===== config.mk =====
export PLATFORM = asap7
export DESIGN_NAME = mem_access_unit
export DESIGN_NICKNAME = d
export VERILOG_FILES = /design/src/rtl/mem_access_unit.sv
export SDC_FILE = /design/constraint.sdc
export NUM_CORES = 1
export LEC_CHECK = 0
export ABC_CLOCK_PERIOD_IN_PS = 170
export BUFFER_PORTS_ARGS = -buffer_cell BUFx2_ASAP7_75t_R
export CORE_UTILIZATION = 40
export CORNER = BC
export CTS_CLUSTER_DIAMETER = 25
export CTS_CLUSTER_SIZE = 20
export DETAILED_ROUTE_END_ITERATION = 8
export GPL_TIMING_DRIVEN = 1
export PLACE_DENSITY_LB_ADDON = 0.08
export SKIP_CTS_REPAIR_TIMING = 1
export SLEW_MARGIN = 20
export SYNTH_ARGS = -nofsm -noshare
export SYNTH_HDL_FRONTEND = slang
export SYNTH_SLANG_ARGS = --single-unit
export TNS_END_PERCENT = 10

===== constraint.sdc =====
# times in ps, capacitances in fF
create_clock -name clk -period 170 [get_ports clk]
set_input_delay 25.5 -clock clk [delete_from_list [all_inputs] [get_ports clk]]
set_output_delay 25.5 -clock clk [all_outputs]
set_load 0.5 [all_outputs]

===== src/rtl/mem_access_unit.sv =====
// mem_access_unit: single-port CPU-to-data-memory access sequencer.
// Loads drive mem_read for 1+WAIT_CYCLES cycles and then capture mem_rdata. Stores go through
// setup, strobe and hold phases so that mem_write has exactly one rising edge per store. Every
// output is a flop, and each one is loaded from the next-state decode.
// Optional feature macro: MEM_ACCESS_UNIT_BYTE_EN (adds byte loads and read-modify-write byte
// stores).
module mem_access_unit #(
  parameter int unsigned WAIT_CYCLES = 0
) (
  input  logic        clk,
  input  logic        rst,
  input  logic        req_valid,
  input  logic        req_write,
  input  logic [15:0] req_addr,
  input  logic [15:0] req_wdata,
`ifdef MEM_ACCESS_UNIT_BYTE_EN
  input  logic        req_byte,
  input  logic        req_bsel,
`endif
  output logic        req_ready,
  output logic        resp_valid,
  output logic [15:0] resp_rdata,
  output logic [15:0] mem_addr,
  output logic [15:0] mem_wdata,
  output logic        mem_read,
  output logic        mem_write,
  input  logic [15:0] mem_rdata
);

  localparam logic [2:0] WaitLast = 3'(WAIT_CYCLES);

  typedef enum logic [2:0] {
    StIdle,
    StRd,
    StSetup,
    StStrobe,
    StHold,
    StResp
  } state_e;

  state_e      state_q, state_d;
  logic [2:0]  wait_q, wait_d;
  logic [15:0] addr_d, wdata_d, rdata_d;

`ifdef MEM_ACCESS_UNIT_BYTE_EN
  // Request attributes kept for the whole operation, since req_* are ignored after acceptance.
  logic       byte_q, byte_d;
  logic       bsel_q, bsel_d;
  logic       store_q, store_d;
  logic [7:0] wbyte_q, wbyte_d;
`endif

  // Next-state and next-output decode.
  always_comb begin
    state_d = state_q;
    wait_d  = wait_q;
    addr_d  = mem_addr;
    wdata_d = mem_wdata;
    rdata_d = resp_rdata;
`ifdef MEM_ACCESS_UNIT_BYTE_EN
    byte_d  = byte_q;
    bsel_d  = bsel_q;
    store_d = store_q;
    wbyte_d = wbyte_q;
`endif
    unique case (state_q)
      StIdle: begin
        if (req_valid && req_ready) begin
          addr_d = req_addr;
          wait_d = 3'd0;
`ifdef MEM_ACCESS_UNIT_BYTE_EN
          byte_d  = req_byte;
          bsel_d  = req_bsel;
          store_d = req_write;
          wbyte_d = req_wdata[7:0];
          // A byte store must first read the word it is going to merge into.
          if (req_write && !req_byte) begin
            state_d = StSetup;
            wdata_d = req_wdata;
          end else begin
            state_d = StRd;
          end
`else
          if (req_write) begin
            state_d = StSetup;
            wdata_d = req_wdata;
          end else begin
            state_d = StRd;
          end
`endif
        end
      end
      StRd: begin
        if (wait_q == WaitLast) begin
`ifdef MEM_ACCESS_UNIT_BYTE_EN
          if (store_q) begin
            state_d = StSetup;
            wdata_d = bsel_q ? {wbyte_q, mem_rdata[7:0]} : {mem_rdata[15:8], wbyte_q};
          end else begin
            state_d = StResp;
            if (byte_q) begin
              rdata_d = bsel_q ? {8'h00, mem_rdata[15:8]} : {8'h00, mem_rdata[7:0]};
            end else begin
              rdata_d = mem_rdata;
            end
          end
`else
          state_d = StResp;
          rdata_d = mem_rdata;
`endif
        end else begin
          wait_d = wait_q + 3'd1;
        end
      end
      StSetup:  state_d = StStrobe;
      StStrobe: state_d = StHold;
      StHold:   state_d = StResp;
      StResp:   state_d = StIdle;
      default:  state_d = StIdle;
    endcase
  end

  // State register and registered outputs, all loaded from the next-state decode.
  always_ff @(posedge clk or posedge rst) begin
    if (rst) begin
      state_q    <= StIdle;
      wait_q     <= 3'd0;
      req_ready  <= 1'b1;
      resp_valid <= 1'b0;
      mem_read   <= 1'b0;
      mem_write  <= 1'b0;
      mem_addr   <= 16'h0000;
      mem_wdata  <= 16'h0000;
      resp_rdata <= 16'h0000;
    end else begin
      state_q    <= state_d;
      wait_q     <= wait_d;
      req_ready  <= (state_d == StIdle);
      resp_valid <= (state_d == StResp);
      mem_read   <= (state_d == StRd);
      mem_write  <= (state_d == StStrobe);
      mem_addr   <= addr_d;
      mem_wdata  <= wdata_d;
      resp_rdata <= rdata_d;
    end
  end

`ifdef MEM_ACCESS_UNIT_BYTE_EN
  // Captured byte-access attributes.
  always_ff @(posedge clk or posedge rst) begin
    if (rst) begin
      byte_q  <= 1'b0;
      bsel_q  <= 1'b0;
      store_q <= 1'b0;
      wbyte_q <= 8'h00;
    end else begin
      byte_q  <= byte_d;
      bsel_q  <= bsel_d;
      store_q <= store_d;
      wbyte_q <= wbyte_d;
    end
  end
`endif

endmodule


======== After elaboration in Yosys (flattened, before gate mapping) ========
Index checks and enable logic that the tools add are counted.
storage, ports and cells
  flip-flop bits (word level) ............. 58
  word-level logic and storage cells ...... 35
  input port bits ......................... 52
  output and inout bits ................... 52
cells by class
  mux-type cells .......................... 7
  reductions and logical operators ........ 9
  eq/ne operators ......................... 9
  $add $sub $neg .......................... 1
operators by type and width
  cell                                                                    number
  3-bit case mux with 5 select lines                                      1
  3-bit 2-to-1 mux                                                        4
  3-bit by 2-bit equality test with 1-bit output (second input constant)  3
  3-bit zero test                                                         3
  3-bit by 1-bit equality test with 1-bit output (second input constant)  2
  3-bit equality test (second input constant)                             2
  3-bit case mux with 2 select lines                                      1
  3-bit AND reduction                                                     2
  2-bit inequality test (second input constant)                           2
  2-bit AND reduction                                                     2
  3-bit by 1-bit adder with 3-bit output (second input constant)          1
  2-bit 2-to-1 mux                                                        1
  2-bit nonzero test                                                      1
  1-bit logical AND                                                       1

======== Longest topological paths before layout ========
Gate-level depths: netlist (run 1).
  word-level depth ........................ 4
  depth in mapped cells ................... 7
  depth with buffers taken out ............ 5

======== Worst setup path before layout (run 1) ========
Ideal clock, no wire load.
  path type ............................... reg2reg
  start ................................... register state_q[1]
  end ..................................... register mem_wdata[12]
  path buffers ............................ 2
  setup time .............................. 14.6 ps
  stages on the path, launching flop included .. 7
  slack ................................... 1.0 ps
  arrival ................................. 154.4 ps
  period minus slack after synthesis ...... 169.0 ps
  data required time ...................... 155.4 ps
  path through ............................ DFFASRHQNx1 NAND3x2 OR4x1 BUFx6f BUFx6f NAND2x1 OA21x2
on the way
  longest elaborated chain between the ends .. 2
ends and longest elaborated chain
  what                                  line  source
  start: declaration                    41    state_e state_q, state_d;
  start signal: assignment              126   state_q <= StIdle;
  start signal: assignment              136   state_q <= state_d;
  3-bit zero test                       66    unique case (state_q)
  3-bit AND reduction (no source line)  --
  end signal: assignment                143   mem_wdata <= wdata_d;
  end: declaration                      24    output logic [15:0] mem_wdata,
Every way passes these cells.
A chain may end at the register's enable or synchronous reset.

======== Final worst setup path (run 1) ========
  start ................................... register state_q[2]
  end ..................................... register mem_wdata[15]
Same word-level chain as after synthesis.

==> results of run 1 <==
registers in the layout, summed over array words and instances (netlist names):
register / count
mem_read: 1
mem_wdata: 16
mem_addr: 16
mem_write: 1
wait_q: 3
state_q: 3
req_ready: 1
resp_rdata: 16
resp_valid: 1
power by group through the flow:
stage | Combinational (mW) | Clock [mW] | Sequential (mW)
2_1_floorplan | 0.880 | 0 | 1.07
3_3_place_gp | 1.18 | 0 | 1.09
3_5_place_dp | 1.19 | 0 | 1.09
4_1_cts | 1.19 | 0.383 | 1.07
5_1_grt | 1.30 | 0.395 | 1.09
6_report | 1.23 | 0.376 | 1.07
per-layer routing:
layer  vias up  track usage, %  routed length (um)  part of all wire (%)
M3         160            10.9                 337                    44
M1        1165               -                   -                     -
M7           -               0                   0                     0
M5           0            3.80                  56                   7.3
M2        1502            14.2                 286                    37
M4          58            2.88                  83                    11
M6           0               0                   0                     0
critical path: stages, from the launching register on:
cell         delay, ps
DFFASRHQNx1         57
NAND3x2             13
OR4x2               43
BUFx6f              20
NAND2x1              8
OA21x2              16
final timing paths:
check,slack (ps),cells past startpoint,startpoint,end
max,-3,5,state_q[2],mem_wdata[15]
min reg2reg,48,2,mem_wdata[7],mem_wdata[7]
max in group asynchronous,98,4,rst,req_ready
min in group clk,5,3,mem_rdata[6],resp_rdata[6]
min,4,3,rst,resp_rdata[7]
max reg2reg,-3,5,state_q[2],mem_wdata[15]
cell usage in the layout, fill, tap and decap left out, drive strengths merged, types with 2 or more instances in the layout:
| cell | n |
|---|---|
| BUF | 187 |
| OR3 | 3 |
| NAND2 | 53 |
| AND3 | 2 |
| TIEHI | 58 |
| OAI22 | 2 |
| AND4 | 2 |
| INV | 62 |
| DFFASRHQN | 58 |
| OAI21 | 5 |
| OR4 | 2 |
| OA21 | 48 |
final cells by class:
type,instances,area share [%]
Clock buffer,14,2.63
Clock inverter,1,0.129
Inverter,61,4.75
Multi-Input combinational cell,123,21.5
Sequential cell,58,38.9
Tap cell,72,3.72
Tie cell,58,4.49
Timing Repair Buffer,173,23.9
kinds of logic (layout without fill, tap and decap cells):
logic type                 count (synthesis)  in the layout  share of synthesized area [%]
and+or+nand+nor                           65             65                           15.4
adders and majority gates                  1              1                          0.339
xor gates and xnor gates                   1              1                          0.414
other                                      1             58                          0.113
AOI/OAI and AO/OA                         56             56                           15.1
DFF                                       58             58                           56.8
buffers and inverters                     76            249                           11.8
==> reports/qor.txt, run 1 <==
======================================================================================================
Fraction of registers with async set/reset                                                        100%
Setup clock skew after layout                                                                  3.27 ps
Largest area contributor in the synthesized netlist                                        DFFASRHQNx1
First-pass detailed-route iteration total                                                            3
Post-synth cell types                                                                               22
Total cell area at the placement stage                                                       50.4 um^2
Final-layout worst hold slack                                                                  3.69 ps
Via count of the first global-routing pass                                                        2660
Violations in the final reports                                                           negative setup slack
CTS buffer count                                                                                     9
Arrival time of the worst setup path                                                            204 ps
Maximum clock insertion buffer count                                                                 2
Filler instances                                                                                   515
Die span in x                                                                                  11.8 um
Core utilization of the finished layout                                                          59.5%
Power consumption                                                                              2.68 mW
Final hold violation count                                                                           0
Max-slew headroom at the worst pin                                                               78.7%
DIE HEIGHT                                                                                     11.8 um
Number of top-level design ports                                                                   104
Clock insertion delay at the later pin of the skew report                                        43 ps
Prevailing post-synth register cell                                                        DFFASRHQNx1
Ranking of synthesized cells by instance count                                            INVx1 (61), DFFASRHQNx1 (58), NAND2x1 (53), OA21x2 (48), BUFx6f (7)
Total Die Area                                                                                140 um^2
#FFs+latches synth                                                                                  58
Synthesized instance count                                                                         258
Clock transition at the register clock pins on the worst setup and hold paths after CTS          22 ps
Clock H-tree levels                                                                                  3
Kind of path behind the tightest hold check                                                   in2async
Share of total power consumed by net switching                                                   32.0%
Category of the worst setup path launch point                                                 register
Post-route antenna net violation count                                                               0
Total Routing Usage GR                                                                           6.34%
Final count of negative-setup-slack endpoints                                                       25
Worst-margin pin slew                                                                          68.1 ps
Cell-internal power                                                                            1.82 mW
Top area cells in the synthesized netlist                                                 DFFASRHQNx1 (57%), OA21x2 (13%), NAND2x1 (12%)
Clock Sink Count                                                                                    58
Via/cell ratio                                                                                    5.15
Post-synthesis average cell area                                                            0.150 um^2
Nature of the critical path endpoint                                                          register
Grt total ovfl                                                                                       0
Peak ir drop on the vdd network                                                                13.4 mV
Largest net degree at the start of global routing                                                   26
Synthesized cell area                                                                        38.7 um^2
Number of nets in the finished design                                                              536
Worst setup timing slack at the placement stage                                                1.73 ps
Dpl cells                                                                                          489
Share of the clock period used by the worst path after layout                                     102%
Combined flip-flop and latch cell area                                                       22.0 um^2
Total power per unit cell area                                                            47400 mW/mm^2
Placement Rows                                                                                      36
Root buffer cell                                                                                 BUFx2
Share of final-layout standard cells stronger than drive strength 1                              50.0%
First-pass GRT wire length                                                                     1.14 mm
Worst setup path class                                                                         reg2reg
IO buf count                                                                                       103
Run status                                                                                finished, violations left
Total net switching power                                                                       858 uW
Placeable core region                                                                        95.0 um^2
Endpoint required time on the critical path                                                     200 ps
Number of design-rule violations left by the first detailed-router iteration                        70
Dominant cell by count in the synthesized netlist                                                INVx1
Initial standard-cell utilization of the core                                                    40.7%
DR vias                                                                                           2885
Non-filler instance count after layout                                                             560
Clock tree from TritonCTS                                                                        built
Fin Setup TNS                                                                                 -44.1 ps
Relative contribution of the clock network to total power                                        14.0%
PnR worst setup slack                                                                         -3.44 ps
Area grow syn2layout                                                                             46.0%
Yosys Warn Count                                                                                     1
DRC violations left                                                                                  0
Wire length per cell                                                                           1.36 um
Final period demand of the worst path                                                           173 ps
Highest achievable clock rate                                                                 5.77 GHz
Sum of routed wire length over all layers                                                       763 um
Footprint of the multi-input gates                                                           12.1 um^2
Placed wire-length estimate after detailed placement                                            546 um
Part of the total power dissipated in sequential elements                                        40.0%
Diode count                                                                                          0
Total of max-cap violations                                                                          0
Maximum fanout encountered on the critical timing path                                               6
Part of the Yosys area used for sequential elements                                              56.8%
Weighted congestion at the end of routability-driven global placement                            0.514
Lkg Pwr                                                                                        29.3 nW
Max-slew violation total from the final report                                                       0
Share of the synthesized area in the top cell type                                               56.8%
Cell area after layout                                                                       56.5 um^2
Relative contribution of combinational cells to total power                                      46.0%
Unrepaired setup endpoints after global routing                                                    yes
======================================================================================================
(Power assumes the default switching activity.)
==> run 2, diff against run 1 <==
Settings changed: CTS_BUF_LIST set to BUFx16f_ASAP7_75t_R.
==> reports/qor.txt, run 2 (synthesized netlist as in run 1, its figures left out) <==
======================================================================================================
Highest-count cells in the layout ignoring fill and taps                                  BUFx2 (105), INVx1 (61), DFFASRHQNx1 (58), TIEHIx1 (58), NAND2x1 (53)
Cell class contributing the biggest share of worst-path delay                             simple AND/OR/NAND/NOR gates
Number of design-rule violations left by the first detailed-router iteration                        48   -31%
Crit path from                                                                              state_q[1]
Worst setup timing slack at the placement stage                                                1.73 ps   unchanged
Max-slew headroom at the worst pin                                                               78.9%   +0.22 points
Max-slew violation total from the final report                                                       0   unchanged
Worst setup path class                                                                         reg2reg
Peak ir drop on the vdd network                                                                14.1 mV   +5.2%
PnR worst setup slack                                                                        -0.398 ps   +3.04 ps
First-pass detailed-route iteration total                                                            4   +1
Largest net degree at the start of global routing                                                   26   unchanged
Placed wire-length estimate after detailed placement                                            546 um   unchanged
Run status                                                                                finished, violations left
Initial standard-cell utilization of the core                                                    40.7%   unchanged
Leading cell type in the layout, fill and taps excluded                                          BUFx2
Clock H-tree levels                                                                                  3   unchanged
Footprint of the multi-input gates                                                           12.1 um^2   unchanged
Highest achievable clock rate                                                                 5.87 GHz   +1.8%
Category of the worst setup path launch point                                                 register
First-pass GRT wire length                                                                     1.15 mm   +1.1%
Die span in x                                                                                  11.8 um   unchanged
DRC violations left                                                                                  0   unchanged
Filler instances                                                                                   535   +3.9%
Via/cell ratio                                                                                    5.34   +3.7%
Kind of path behind the tightest hold check                                                   in2async
IO buf count                                                                                       103   unchanged
Maximum clock insertion buffer count                                                                 2   unchanged
Maximum fanout encountered on the critical timing path                                               7   +1
Arrival time of the worst setup path                                                            191 ps   -13 ps
Power consumption                                                                              3.04 mW   +13%
Setup clock skew after layout                                                                  3.03 ps   -0.243 ps
Total power per unit cell area                                                            55500 mW/mm^2   +17%
Clock tree from TritonCTS                                                                        built
Worst-margin pin slew                                                                          67.4 ps   -0.696 ps
Lkg Pwr                                                                                        29.4 nW   +0.23%
Placement Rows                                                                                      36   unchanged
Total of max-cap violations                                                                          0   unchanged
Diode count                                                                                          0   unchanged
CTS buffer count                                                                                     9   unchanged
Biggest registers after layout                                                            mem_addr (16), mem_wdata (16), resp_rdata (16)
Grt total ovfl                                                                                       0   unchanged
Post-route antenna net violation count                                                               0   unchanged
Area grow syn2layout                                                                             41.6%
Final hold violation count                                                                           0   unchanged
Clock Sink Count                                                                                    58   unchanged
Nature of the critical path endpoint                                                          register
Cell with the biggest individual delay on the critical path                                      OR4x2
Wire length per cell                                                                           1.48 um   +8.6%
Violations in the final reports                                                           negative setup slack
DR vias                                                                                           2741   -5.0%
Clock transition at the register clock pins on the worst setup and hold paths after CTS           8 ps   -15 ps
Unrepaired setup endpoints after global routing                                                    yes
Placeable core region                                                                        95.0 um^2   unchanged
Total Die Area                                                                                140 um^2   unchanged
Sum of routed wire length over all layers                                                       759 um   -0.52%
Total Routing Usage GR                                                                           6.48%   +0.14 points
Number of top-level design ports                                                                   104   unchanged
Root buffer cell                                                                               BUFx16f
Share of the clock period used by the worst path after layout                                     100%   -1.8 points
Critical path, cell by cell                                                               BUFx6f -> NAND3x2 -> OR4x2 -> BUFx12f -> NAND2x1 -> OA21x2
Count of buffer and inverter cells on the critical path                                              2   +1
Final-layout worst hold slack                                                                  3.61 ps   -0.0781 ps
Final period demand of the worst path                                                           170 ps   -3.04 ps
Clock insertion delay at the later pin of the skew report                                        36 ps   -7 ps
Worst path max stage delay                                                                       42 ps   -15 ps
Start of the worst register-to-register path                                                state_q[1]
Combined flip-flop and latch cell area                                                       22.0 um^2   unchanged
Final count of negative-setup-slack endpoints                                                        3   -88%
Endpoint required time on the critical path                                                     191 ps   -10 ps
Via count of the first global-routing pass                                                        2680   +0.75%
DIE HEIGHT                                                                                     11.8 um   unchanged
Share of final-layout standard cells stronger than drive strength 1                              44.4%   -5.6 points
Weighted congestion at the end of routability-driven global placement                            0.514   unchanged
Number of nets in the finished design                                                              489   -8.8%
======================================================================================================
[run 2: changes by cell type in the layout (fill, tap and decap cells not counted)]
cell / delta
BUFx8: -3
BUFx12: -1
BUFx4f: +1
BUFx3: +1
BUFx2: -59
INVx2: +4
BUFx16f: +9
INVx1: +1
[run 2: layout make-up]
cell class | count | area share, %
Clock buffer | 9 | 5.27
Timing Repair Buffer | 126 | 18.5
Clock inverter | 6 | 0.639
Inverter | 61 | 4.90
Tie cell | 58 | 4.63
Multi-Input combinational cell | 123 | 22.1
Tap cell | 72 | 3.83
Sequential cell | 58 | 40.1
[run 2: metrics by stage]
stage,setup TNS (ps),util (%),instances,instance area (um^2)
2_1_floorplan,0,-,315,41.2
3_3_place_gp,0,53.1,489,50.4
3_5_place_dp,0,53.1,489,50.4
4_1_cts,-2.63,56.5,504,53.7
5_1_grt,-42.2,57.7,513,54.8
6_report,-0.882,57.7,513,54.8
[run 2: where the power goes]
group / switching [mW] / internal (mW) / leakage, nW / total [mW]
Sequential: 0.182 / 0.898 / 7.04 / 1.08
Combinational: 0.496 / 0.729 / 19.2 / 1.23
Clock: 0.243 / 0.490 / 3.13 / 0.732
Total: 0.921 / 2.12 / 29.4 / 3.04
[run 2: path summary, 6_finish.rpt]
path	end	slack, ps	cells past startpoint
max	mem_wdata[14]	-0.4	6
min	resp_rdata[7]	4	2
max reg2reg	mem_wdata[14]	-0.4	6
min reg2reg	mem_addr[13]	48	2
max in group asynchronous	req_ready	102	3
min in group clk	mem_wdata[10]	4	2
[run 2: metal layers]
metal  GRT usage [%]  share of wire (%)  up-vias  wire length (um)
M1                 -                  -     1071                 -
M7                 0                  0        -                 0
M2              14.2                 37     1441               278
M3              11.1                 45      173               338
M5              3.80                7.1        0                54
M4              3.37                 11       56                86
M6                 0                  0        0                 0
